<file path="src/rtl/ws_pkg.sv">
// Shared definitions for the weight-stationary array sequencer: FSM states,
// default array dimensions and the default result latency.
package ws_pkg;

    localparam int unsigned WS_ROWS  = 4;
    localparam int unsigned WS_COLS  = 4;
    localparam int unsigned WS_VEC_W = 16;

    typedef enum logic [2:0] {
        StIdle,
        StLoad,
        StCompute,
        StDrain,
        StDone
    } ws_state_e;

    // Activation read to result at the array bottom, including skew/deskew.
    function automatic int unsigned ws_default_lat(input int unsigned rows,
                                                   input int unsigned cols);
        return rows + cols - 1;
    endfunction

endpackage

</file>
<file path="src/rtl/ws_result_tracker.sv">
// LAT-stage delay line of {valid, idx}: the entry pushed with an activation
// read pops out exactly LAT cycles later as the matching result vector.
module ws_result_tracker #(
    parameter int unsigned LAT   = 7,
    parameter int unsigned VEC_W = 16
) (
    input  logic             i_clk,
    input  logic             i_rst,
    input  logic             i_flush,
    input  logic             i_valid,
    input  logic [VEC_W-1:0] i_idx,
    output logic             o_valid,
    output logic [VEC_W-1:0] o_idx
);

    logic [LAT-1:0]            r_valid;
    logic [LAT-1:0][VEC_W-1:0] r_idx;

    // Shift the tracking entries one stage per cycle; flush drops everything in flight.
    always_ff @(posedge i_clk or posedge i_rst) begin
        if (i_rst) begin
            r_valid <= '0;
            r_idx   <= '0;
        end else if (i_flush) begin
            r_valid <= '0;
            r_idx   <= '0;
        end else begin
            r_valid[0] <= i_valid;
            r_idx[0]   <= i_idx;
            for (int unsigned s = 1; s < LAT; s++) begin
                r_valid[s] <= r_valid[s-1];
                r_idx[s]   <= r_idx[s-1];
            end
        end
    end

    assign o_valid = r_valid[LAT-1];
    assign o_idx   = r_idx[LAT-1];

endmodule

</file>
<file path="src/rtl/ws_array_ctrl.sv">
// Job sequencer for a weight-stationary systolic array: loads weights bottom
// row first, streams activation vectors, then drains while flagging results.
// Every output is a flop driven from the next-state decode.
module ws_array_ctrl
    import ws_pkg::*;
#(
    parameter int unsigned ROWS  = WS_ROWS,
    parameter int unsigned COLS  = WS_COLS,
    parameter int unsigned VEC_W = WS_VEC_W,
    parameter int unsigned LAT   = ws_default_lat(ROWS, COLS),
    localparam int unsigned AW   = (ROWS > 1) ? $clog2(ROWS) : 1
) (
    input  logic             i_clk,
    input  logic             i_rst,
    input  logic             i_start,
    input  logic [VEC_W-1:0] i_num_vec,
    input  logic             i_abort,
    output logic             o_busy,
    output logic             o_done,
    output logic             o_weight_we,
    output logic             o_w_rd_en,
    output logic [AW-1:0]    o_w_rd_addr,
    output logic             o_act_rd_en,
    output logic [VEC_W-1:0] o_act_rd_addr,
    output logic             o_res_valid,
    output logic [VEC_W-1:0] o_res_idx
);

    localparam logic [VEC_W-1:0] LOAD_LAST = VEC_W'(ROWS - 1);
    localparam logic [AW-1:0]    ADDR_TOP  = AW'(ROWS - 1);

    ws_state_e        r_state, w_state_d;
    logic [VEC_W-1:0] r_cnt, w_cnt_d;
    logic [VEC_W-1:0] r_num, w_num_d;

    logic             r_busy, r_done, r_weight_we, r_w_rd_en, r_act_rd_en;
    logic [AW-1:0]    r_w_rd_addr;
    logic [VEC_W-1:0] r_act_rd_addr;

    logic             w_busy_d, w_done_d, w_load_d, w_act_d;
    logic [AW-1:0]    w_w_rd_addr_d;
    logic [VEC_W-1:0] w_act_rd_addr_d;
    logic [VEC_W-1:0] w_num_last;
    logic             w_res_valid;
    logic [VEC_W-1:0] w_res_idx;

    // Only meaningful when r_num != 0; every use is guarded accordingly.
    assign w_num_last = r_num - VEC_W'(1);

    // Next state and counters; abort overrides everything, including a start in IDLE.
    always_comb begin
        w_state_d = r_state;
        w_cnt_d   = r_cnt;
        w_num_d   = r_num;
        if (i_abort) begin
            w_state_d = StIdle;
            w_cnt_d   = '0;
        end else begin
            unique case (r_state)
                StIdle: begin
                    if (i_start) begin
                        w_state_d = StLoad;
                        w_cnt_d   = '0;
                        w_num_d   = i_num_vec;
                    end
                end
                StLoad: begin
                    if (r_cnt == LOAD_LAST) begin
                        w_cnt_d   = '0;
                        w_state_d = (r_num == '0) ? StDrain : StCompute;
                    end else begin
                        w_cnt_d = r_cnt + VEC_W'(1);
                    end
                end
                StCompute: begin
                    if (r_cnt == w_num_last) begin
                        w_cnt_d   = '0;
                        w_state_d = StDrain;
                    end else begin
                        w_cnt_d = r_cnt + VEC_W'(1);
                    end
                end
                StDrain: begin
                    // Leave once the last result vector is on the outputs this cycle.
                    if ((r_num == '0) || (w_res_valid && (w_res_idx == w_num_last))) begin
                        w_state_d = StDone;
                    end
                end
                StDone: begin
                    w_state_d = StIdle;
                end
                default: begin
                    w_state_d = StIdle;
                    w_cnt_d   = '0;
                end
            endcase
        end
    end

    // Decode the next-cycle output values from the next state so outputs can be registered.
    always_comb begin
        w_busy_d        = (w_state_d != StIdle);
        w_done_d        = (w_state_d == StDone);
        w_load_d        = (w_state_d == StLoad);
        w_act_d         = (w_state_d == StCompute);
        w_w_rd_addr_d   = '0;
        w_act_rd_addr_d = '0;
        if (w_load_d) begin
            // Bottom row first so pass-through registers settle each row on the last load cycle.
            w_w_rd_addr_d = ADDR_TOP - w_cnt_d[AW-1:0];
        end
        if (w_act_d) begin
            w_act_rd_addr_d = w_cnt_d;
        end
    end

    // State, counters and registered outputs.
    always_ff @(posedge i_clk or posedge i_rst) begin
        if (i_rst) begin
            r_state       <= StIdle;
            r_cnt         <= '0;
            r_num         <= '0;
            r_busy        <= 1'b0;
            r_done        <= 1'b0;
            r_weight_we   <= 1'b0;
            r_w_rd_en     <= 1'b0;
            r_w_rd_addr   <= '0;
            r_act_rd_en   <= 1'b0;
            r_act_rd_addr <= '0;
        end else begin
            r_state       <= w_state_d;
            r_cnt         <= w_cnt_d;
            r_num         <= w_num_d;
            r_busy        <= w_busy_d;
            r_done        <= w_done_d;
            r_weight_we   <= w_load_d;
            r_w_rd_en     <= w_load_d;
            r_w_rd_addr   <= w_w_rd_addr_d;
            r_act_rd_en   <= w_act_d;
            r_act_rd_addr <= w_act_rd_addr_d;
        end
    end

    ws_result_tracker #(
        .LAT   (LAT),
        .VEC_W (VEC_W)
    ) u_tracker (
        .i_clk   (i_clk),
        .i_rst   (i_rst),
        .i_flush (i_abort),
        .i_valid (r_act_rd_en),
        .i_idx   (r_act_rd_addr),
        .o_valid (w_res_valid),
        .o_idx   (w_res_idx)
    );

    assign o_busy        = r_busy;
    assign o_done        = r_done;
    assign o_weight_we   = r_weight_we;
    assign o_w_rd_en     = r_w_rd_en;
    assign o_w_rd_addr   = r_w_rd_addr;
    assign o_act_rd_en   = r_act_rd_en;
    assign o_act_rd_addr = r_act_rd_addr;
    assign o_res_valid   = w_res_valid;
    assign o_res_idx     = w_res_idx;

endmodule

</file>
<file path="config.mk">
export PLATFORM = ihp-sg13g2
export DESIGN_NAME = ws_array_ctrl
export DESIGN_NICKNAME = d
export VERILOG_FILES = /design/src/rtl/ws_pkg.sv /design/src/rtl/ws_result_tracker.sv /design/src/rtl/ws_array_ctrl.sv
export SDC_FILE = /design/constraint.sdc
export NUM_CORES = 1
export LEC_CHECK = 0
export ABC_AREA = 1
export BUFFER_PORTS_ARGS = -buffer_cell sg13g2_buf_1
export CAP_MARGIN = 20
export CORE_UTILIZATION = 62
export DETAILED_ROUTE_END_ITERATION = 12
export GPL_TIMING_DRIVEN = 1
export PLACE_DENSITY = 0.86
export REMOVE_ABC_BUFFERS = 1
export SYNTH_ARGS = -nofsm -noshare
export SYNTH_HDL_FRONTEND = slang
export SYNTH_SLANG_ARGS = --single-unit
</file>
<file path="constraint.sdc">
create_clock -name i_clk -period 9.4 [get_ports i_clk]
set_input_delay 0.94 -clock i_clk [delete_from_list [all_inputs] [get_ports i_clk]]
set_output_delay 0.94 -clock i_clk [all_outputs]
set_load 0.02 [all_outputs]
</file>
==> results.yml, run 1 <==
logic_synthesis:
  ys_ff_latch: 175
  synth_area_um2: 13280
  syn_area_per_cell_um2: 18.76
  synth_seq_area_share: 0.6456
  synth_xor_area_frac: 0.03498
  synth_comb_area_leader: "simple AND/OR/NAND/NOR gates"
  yosys.area_share.simple: 0.2397
  synth_warnings: 1
  synth_compound_area_frac: 0.02610
  synth_cell_types: 24
  synthMuxAreaShare: 0.001366
  synth_cells: 708
sta:
  tns_ps: 0
  rsz0062_at_grt: "no"
  slew_headroom: 0.8711
  fin_hold_ws_ps: 253.3
  clock_skew_ps: 4.294
  tightest_slew_ps: 323.2
  fin_crit_sh: 0.2913
  finalSetupViolCount: 0
  hold_violations: 0
  drv_fanout: 1
  drv_slew: 0
  fin_crit_ps: 2738
  fmax_mhz: 365.2
run:
  maxCapViolations: 0
detailed_routing:
  dr_total_vias: 4960
  viasPerCell: 5.877
  drc: 0
  ant_nets: 0
  wire_per_inst_um: 24.43
  routed_wirelength_um: 20620
  drt_iter0_drc: 288
  firstDrtPassIters: 4
setup_path:
  cp-start-kind: "flip-flop"
  cp-end-kind: "flip-flop"
  crit_path_frequent_cell: "nand3_1"
  crit_path_top_delay_cell: "nand4_1"
  path_cells: "nor2_2 -> nand3_1 -> nor3_2 -> nand3_1 -> nor3_2 -> nand3_1 -> nor2_2 -> nand4_1 -> nand3_1 -> nand2_2 -> inv_1 -> nor3_2 -> nor2b_2 -> nand4_1 -> buf_1 -> buf_1 -> nor2b_1"
  crit_type: "flip-flop to flip-flop"
  critPathArrivalTime_ps: 2980
  max_stage_delay_ps: 280
  crit_fanout: 8
  required_ps: 9640
floorplanning:
  design.die.area_um2: 32890
  chipHeight_um: 181.4
  io_pins: 60
  rows: 38
  core_area_um2: 20960
  start_util: 0.6336
  nWellTaps: 0
  die_x_um: 181.4
grt:
  antenna_found_initial: 0
  grt.total_usage: 0.08846
  grt_max_degree: 17
  grt_pass1_vias: 5229
  overflow: 0
  grt_pass1_wl_um: 34030
power_and_ir_drop:
  leakagePower_uw: 0.4705
  vdd_drop_max_uv: 1510
  p_per_area_nw_per_um2: 121.0
final_layout:
  final_core_util: 0.7299
  final_net_count: 851
  area_growth_pct: 15.21
  layout-drive-gt1-share: 0.09834
  diodes: 0
  final_cells: 844
  design_area_um2: 15300
cts:
  htreeDepth: 5
  cts-root-buf: "buf_8"
  postCtsSetupBuffers: 0
  insertion_delay_ps: 370
  cts_hold_buf: 0
  cts_resized: 0
  cts.clk_slew.worst_paths_ps: 30
  clk_path_buf_depth: 3
  cts_inserted_buffers: 49
  cts_sinks: 175
  cts_tree: "done"
placement:
  dp_hpwl_um: 15190
  gp_congestion: 0.4936
  placed_area_um2: 13710
  io_buffers: 59
  placed_cells: 780
status:
  status: "complete, but fails checks"
  violations: "fanout limit"
min_path:
  worstHoldPathType: "flip-flop to flip-flop"
## layout by cell type, fill, tap and decap left out, types with 9 or more instances in the layout
| cell | instances |
|---|---|
| nor3_1 | 9 |
| buf_1 | 115 |
| dfrbpq_1 | 175 |
| nand2_1 | 91 |
| a21oi_1 | 33 |
| inv_1 | 69 |
| buf_16 | 16 |
| nor2b_1 | 137 |
| xnor2_1 | 26 |
| nor2_1 | 46 |
| nand4_1 | 10 |
| buf_8 | 33 |
| nand2_2 | 25 |
| nand3_1 | 36 |
## kinds of logic (layout without fill, tap and decap cells)
kind of cell	Yosys count	in the layout
simple gates	366	366
flops	175	175
buf+inv	97	233
compound gates	37	37
xor+xnor	32	32
mux	1	1
## through the flow
step,total power (µW),setup WS [ps]
after floorplan,1091,5279
after global placement,1106,6952
after detailed placement,1110,6728
after CTS,1857,6709
after global routing,1901,6339
final,1851,6662
## metal layers
| metal | GRT usage | wire length, µm | vias to the layer above |
|---|---|---|---|
| Metal5 | 0 | 0 | - |
| Metal4 | 0.001093 | 480 | 0 |
| Metal3 | 0.1290 | 8491 | 97 |
| Metal2 | 0.2366 | 11650 | 2256 |
| Metal1 | - | - | 2607 |
## state kept, by name (all words and copies together) (netlist names), 2 cells and up
| name | count |
|---|---|
| r_num | 16 |
| u_tracker.r_idx | 96 |
| o_w_rd_addr | 2 |
| u_tracker.r_valid | 7 |
| u_tracker.o_idx | 16 |
| r_state | 2 |
| o_act_rd_addr | 16 |
| r_cnt | 16 |
## power breakdown
part           internal (µW)  switching [µW]  total [µW]
combinational           23.4            49.3        72.8
sequential              1020            7.97        1030
clock                    509             238         748
## area by class of cell
class	instances	area [µm²]
flip-flops and latches	175	8573
fillers	837	5661
multi-input cells	436	4012
clock buffers	49	1504
repair buffers	115	834.6
inverters	54	293.9
clock inverters	15	81.65
## Yosys cell counts
library cell    n  area, µm²
dfrbpq_1      175       8573
nand3_1        36      326.6
nor2b_2         1      12.70
nor3_1          9      81.65
buf_1          37      268.5
a221oi_1        1      14.52
buf_4           1      14.52
nor2_2          2      21.77
o21ai_1         2      18.14
nand4_1        10      108.9
nand2b_1        3      27.22
mux2_1          1      18.14
xnor2_1        26      377.4
nand2_1        91      660.4
xor2_1          6      87.09
nor2_1         46      333.8
and3_1          1      12.70
inv_1          54      293.9
nand2_2        25      272.2
buf_8           5      117.9
a21oi_2         1      14.52
nor3_2          5      81.65
nor2b_1       137       1243
a21oi_1        33      299.4
## critical path, delay by kind of cell (launching register included)
| kind | cells | cell delay, ps |
|---|---|---|
| buffers and inverters | 3 | 430 |
| flip-flops | 1 | 220 |
| AND/OR/NAND/NOR | 14 | 1950 |
## final timing paths
path,slack (ps),cells past startpoint,start,endpoint
worst max-delay path,6660,17,r_num[0],o_act_rd_addr[15]
worst min-delay path,250,1,u_tracker.r_idx[46],u_tracker.r_idx[62]
worst max register to register,6660,17,r_num[0],o_act_rd_addr[15]
worst min register to register,250,1,u_tracker.r_idx[46],u_tracker.r_idx[62]
max in group asynchronous,7390,7,i_rst,u_tracker.r_idx[51]
min in group asynchronous,910,2,i_rst,u_tracker.r_idx[26]
No activity file was read; power rests on OpenSTA's default activity.
==> run 2, diff against run 1 <==
- CORE_UTILIZATION: 62 -> 53
- PLACE_DENSITY: 0.86 -> 0.78
- clock period: 9.4 -> 2.5 ns (I/O delays scaled with it)
==> run 2 against run 1 <==
  * The flow still finishes with violations (fanout limit)
  * Setup slack got worse by 6500 ps
  * Count of clock-buffer cells in the layout is the same
  * Power grew to 3.8 times the previous value
  * Global-route usage is 0.93 points lower
  * Die area increased by 14%
==> results.yml, run 2 (synthesis results as in run 1) <==
power_and_ir_drop:
  netSwitchingPower_uw: 1112
  swShare: 0.1597
  leakagePower_uw: 0.6670
  power_frac_seq: 0.556
  p_per_area_nw_per_um2: 449.4
  intPower_uw: 5851
  p_comb_frac: 0.039
  clock_power_share: 0.404
  vdd_drop_max_uv: 7973
grt:
  grt_pass1_vias: 5099
  grt.total_usage: 0.07912
  grtUsagemetal3: 0.1202
  antenna_found_initial: 0
  overflow: 0
  grt_max_degree: 17
  top_usage_layer: "Metal2"
  grt_pass1_wl_um: 33670
  use_metal4: 0.0007135
  grtUsagemetal2: 0.2042
cts:
  cts_sinks: 175
  cts_tree: "done"
  cts-root-buf: "buf_8"
  htreeDepth: 5
  cts_inserted_buffers: 49
  cts_hold_buf: 0
  clk_path_buf_depth: 3
  cts.clk_slew.worst_paths_ps: 30
  insertion_delay_ps: 370
setup_path:
  crit_buf_inv: 3
  cp-end-kind: "flip-flop"
  cp-start-kind: "flip-flop"
  crit_path_top_delay_cell: "dfrbpq_1"
  critPathArrivalTime_ps: 2550
  crit_family: "simple AND/OR/NAND/NOR gates"
  crit_fanout: 6
  crit_type: "flip-flop to flip-flop"
  required_ps: 2740
  path_cells: "nor2_2 -> nand4_1 -> nor3_2 -> nand4_1 -> nor3_2 -> nand4_1 -> buf_1 -> nand3_1 -> nand2_1 -> nand3_1 -> nor3_2 -> nor2b_2 -> nand4_1 -> buf_1 -> buf_1 -> nor2b_1"
  crit_path_frequent_cell: "nand4_1"
  max_stage_delay_ps: 230
detailed_routing:
  dr_total_vias: 4936
  routed_wirelength_um: 21320
  firstDrtPassIters: 4
  viasPerCell: 5.680
  wire_per_inst_um: 24.54
  route.metal4.wl_um: 658
  route.metal3.wl_um: 8879
  drt_iter0_drc: 257
  metal2_length_um: 11770
  ant_nets: 0
  drc: 0
floorplanning:
  start_util: 0.5426
  io_pins: 60
  chipHeight_um: 193.3
  rows: 41
  design.die.area_um2: 37360
  nWellTaps: 0
  core_area_um2: 24470
  die_x_um: 193.3
final_layout:
  layout-drive-gt1-share: 0.1001
  design_area_um2: 15500
  nFillCells: 1154
  largest_reg_flops: 96
  diodes: 0
  regMostFlops: "u_tracker.r_idx"
  area_growth_pct: 16.68
  final_cell_mix: "dfrbpq_1 (175), buf_1 (138), nor2b_1 (137)"
  final_common_cell: "dfrbpq_1"
  final_net_count: 876
status:
  violations: "fanout limit"
  status: "complete, but fails checks"
sta:
  fmax_mhz: 432.8
  tightest_slew_ps: 429.8
  fin_crit_ps: 2311
  hold_violations: 0
  slew_headroom: 0.8286
  fin_hold_ws_ps: 64.17
  tns_ps: 0
  fin_crit_sh: 0.9242
  drv_slew: 0
  drv_fanout: 1
  clock_skew_ps: 6.922
  finalSetupViolCount: 0
run:
  maxCapViolations: 0
min_path:
  worstHoldPathType: "input pin to flip-flop"
placement:
  placed_area_um2: 13790
  gp_congestion: 0.4769
  dp_hpwl_um: 15730
  io_buffers: 59
-- run 2: changes by cell type in the layout (fill, tap and decap cells not counted), sizes merged --
cell / previous run / this run
buf: 164 / 189
-- run 2: area by class of cell --
class / count / area (µm²) / area share
Sequential cell: 175 / 8573 / 0.5533
Clock buffer: 49 / 1504 / 0.09707
Multi-Input combinational cell: 436 / 4023 / 0.2596
Clock inverter: 15 / 81.65 / 0.005269
Inverter: 54 / 293.9 / 0.01897
Timing Repair Buffer: 140 / 1020 / 0.06581
-- run 2: tightest hold or removal path: stages --
cell and delay (ps):
buf_1 60, nor2_1 60, a21oi_1 30
-- run 2: final timing paths --
kind	to	cells past startpoint	from	slack, ps
worst max register to register	o_act_rd_addr[11]	16	r_num[0]	190
worst max-delay path	o_act_rd_addr[11]	16	r_num[0]	190
min in group asynchronous	u_tracker.r_idx[36]	2	i_rst	230
worst min register to register	u_tracker.r_idx[26]	1	u_tracker.r_idx[10]	250
worst min-delay path	r_num[11]	3	i_num_vec[11]	60
max in group asynchronous	u_tracker.r_idx[31]	5	i_rst	1490
-- run 2: repair_timing --
item                                    4_1_cts  5_1_grt
gates resized for setup                       0        4
setup buffers                                 0       15
endpoints found under the setup margin        0       27
-- run 2: through the flow --
step | total power [µW] | worst slack, ps | cells | utilization
2_1_floorplan | 4102 | -931.2 | 665 | -
3_3_place_gp | 4163 | 198.5 | 790 | 0.5633
3_5_place_dp | 4175 | 77.68 | 790 | 0.5633
4_1_cts | 6993 | 69.01 | 854 | 0.6281
5_1_grt | 7160 | -19.43 | 869 | 0.6331
6_report | 6964 | 189.4 | 869 | 0.6331
-- run 2: routing by layer --
metal / part of all wire / vias to the layer above
Metal1: - / 2653
Metal2: 0.55 / 2189
Metal3: 0.42 / 92
Metal4: 0.031 / 2
Metal5: 0.00056 / -
-- run 2: power by group through the flow --
stage | Sequential (µW) | Clock [µW] | Combinational (µW)
after CTS | 3870 | 2850 | 271
after global routing | 3880 | 2980 | 307
after global placement | 3900 | 0 | 259
after detailed placement | 3910 | 0 | 268
final | 3870 | 2810 | 274
after floorplan | 3930 | 0 | 171
==> run 3, diff against run 2 <==
- BUFFER_PORTS_ARGS: -buffer_cell sg13g2_buf_1 -> -buffer_cell sg13g2_buf_2
==> run 3 against run 2 <==
  * The flow still finishes with violations (fanout limit)
  * Register-to-register slack lost 50 ps
  * Cell count is 0.46% lower
  * Hold slack lost 9.2 ps
  * Clock skew is 6.3 ps higher
  * Sequential share of layout area fell by 0.35 points
  * Clock power about the same
  * Critical path type unchanged
==> results.yml, run 3 (synthesis results as in run 1) <==
detailed_routing:
  wire_per_inst_um: 24.98
  dr_total_vias: 4959
  drc: 0
  ant_nets: 0
  route.metal3.wl_um: 9045
  firstDrtPassIters: 4
  drt_iter0_drc: 258
  viasPerCell: 5.733
  routed_wirelength_um: 21610
  route.metal4.wl_um: 873
  metal2_length_um: 11660
setup_path:
  path_cells: "nor2_2 -> nand3_1 -> nor3_2 -> nand3_1 -> nor3_2 -> nand3_1 -> buf_1 -> nor2_2 -> nand4_1 -> nand3_1 -> nand2_2 -> inv_1 -> nor3_2 -> nor2b_2 -> nand4_1 -> buf_1 -> buf_1 -> nor2_1"
  critPathArrivalTime_ps: 2600
  cp-start-kind: "flip-flop"
  cp-end-kind: "flip-flop"
  required_ps: 2740
  crit_type: "flip-flop to flip-flop"
  crit_fanout: 6
  max_stage_delay_ps: 240
  crit_path_frequent_cell: "nand3_1"
  crit_path_top_delay_cell: "nand4_1"
  crit_buf_inv: 4
  crit_family: "simple AND/OR/NAND/NOR gates"
power_and_ir_drop:
  netSwitchingPower_uw: 1115
  vdd_drop_max_uv: 24820
  clock_power_share: 0.403
  swShare: 0.1599
  leakagePower_uw: 0.6618
  p_comb_frac: 0.041
  power_frac_seq: 0.556
  intPower_uw: 5856
  p_per_area_nw_per_um2: 446.9
  power.total_uw: 6971
cts:
  cts_tree: "done"
  cts.clk_slew.worst_paths_ps: 30
  cts_sinks: 175
  cts-root-buf: "buf_8"
  clk_path_buf_depth: 3
  htreeDepth: 5
  cts_hold_buf: 0
  insertion_delay_ps: 380
  cts_inserted_buffers: 49
sta:
  drv_slew: 0
  drv_fanout: 1
  tightest_slew_ps: 304.3
  fin_ws_ps: 136.8
  slew_headroom: 0.8786
  finalSetupViolCount: 0
  fin_crit_ps: 2363
  fin_crit_sh: 0.9453
  tns_ps: 0
  fin_hold_ws_ps: 55.01
  hold_violations: 0
  fmax_mhz: 423.2
  clock_skew_ps: 13.27
final_layout:
  diodes: 0
  multiInputGateArea_um2: 4033
  layout-drive-gt1-share: 0.1780
  final_cell_mix: "dfrbpq_1 (173), nor2b_1 (137), nand2_1 (90)"
  final_net_count: 872
  regMostFlops: "u_tracker.r_idx"
  seq_area_um2: 8577
  area_growth_pct: 17.47
  largest_reg_flops: 96
  final_common_cell: "dfrbpq_1"
  nFillCells: 1154
placement:
  gp_congestion: 0.4807
  io_buffers: 59
  dp_hpwl_um: 15850
  dp_slack_ps: 24.29
floorplanning:
  design.die.area_um2: 37360
  rows: 41
  io_pins: 60
  core_area_um2: 24470
  chipHeight_um: 193.3
  die_x_um: 193.3
  nWellTaps: 0
  start_util: 0.5426
grt:
  overflow: 0
  antenna_found_initial: 0
  grt_pass1_wl_um: 33890
  grt_max_degree: 17
  grt.total_usage: 0.08010
  grt_pass1_vias: 5006
status:
  violations: "fanout limit"
  status: "complete, but fails checks"
run:
  maxCapViolations: 0
min_path:
  worstHoldPathType: "input pin to flip-flop"
-- run 3: cell types whose count changed in the layout (fill, tap and decap cells not counted), sizes merged --
| cell | before | now |
|---|---|---|
| buf | 189 | 185 |
-- run 3: worst paths after layout --
kind	from	end	slack, ps	cells after the start
min in group asynchronous	i_rst	u_tracker.r_idx[23]	220	2
worst max-delay path	r_num[0]	o_act_rd_addr[0]	140	18
worst min register to register	u_tracker.r_idx[36]	u_tracker.r_idx[52]	250	1
worst max register to register	r_num[0]	o_act_rd_addr[0]	140	18
worst min-delay path	i_num_vec[12]	r_num[12]	60	3
max in group asynchronous	i_rst	u_tracker.r_valid[6]	1550	5
-- run 3: repair_timing --
action / CTS / global route
gates cloned: 0 / 0
pin swaps: 1 / 8
setup buffers: 1 / 15
endpoints found under the setup margin: 8 / 31
resized for setup: 0 / 7
-- run 3: power by group through the flow --
stage | combinational, µW | sequential (µW) | clock, µW
after global placement | 268 | 3900 | 0
after global routing | 317 | 3880 | 2980
after floorplan | 171 | 3930 | 0
final | 285 | 3880 | 2810
after detailed placement | 279 | 3910 | 0
after CTS | 282 | 3870 | 2840
-- run 3: stage by stage --
stage          cell area (µm²)  cells    util
6_report                 15600    865  0.6374
5_1_grt                  15600    865  0.6374
4_1_cts                  15470    851  0.6320
3_5_place_dp             13870    786  0.5669
3_3_place_gp             13870    786  0.5669
2_1_floorplan            12880    665       -
-- run 3: worst min-delay path, cell delays in order --
cell and delay [ps]:
buf_2 50, nor2_1 30, a21oi_1 30
-- run 3: layout make-up --
class | count | area share
repair buffers | 136 | 0.07118
multi-input cells | 436 | 0.2585
flip-flops and latches | 175 | 0.5498
clock inverters | 15 | 0.005234
inverters | 54 | 0.01884
clock buffers | 49 | 0.09642
-- run 3: per-layer routing --
layer,up-vias,global-route usage,part of all wire
Metal5,-,0,0.0017
Metal4,4,0,0.040
Metal3,134,0.1230,0.42
Metal2,2168,0.2059,0.54
Metal1,2653,-,-
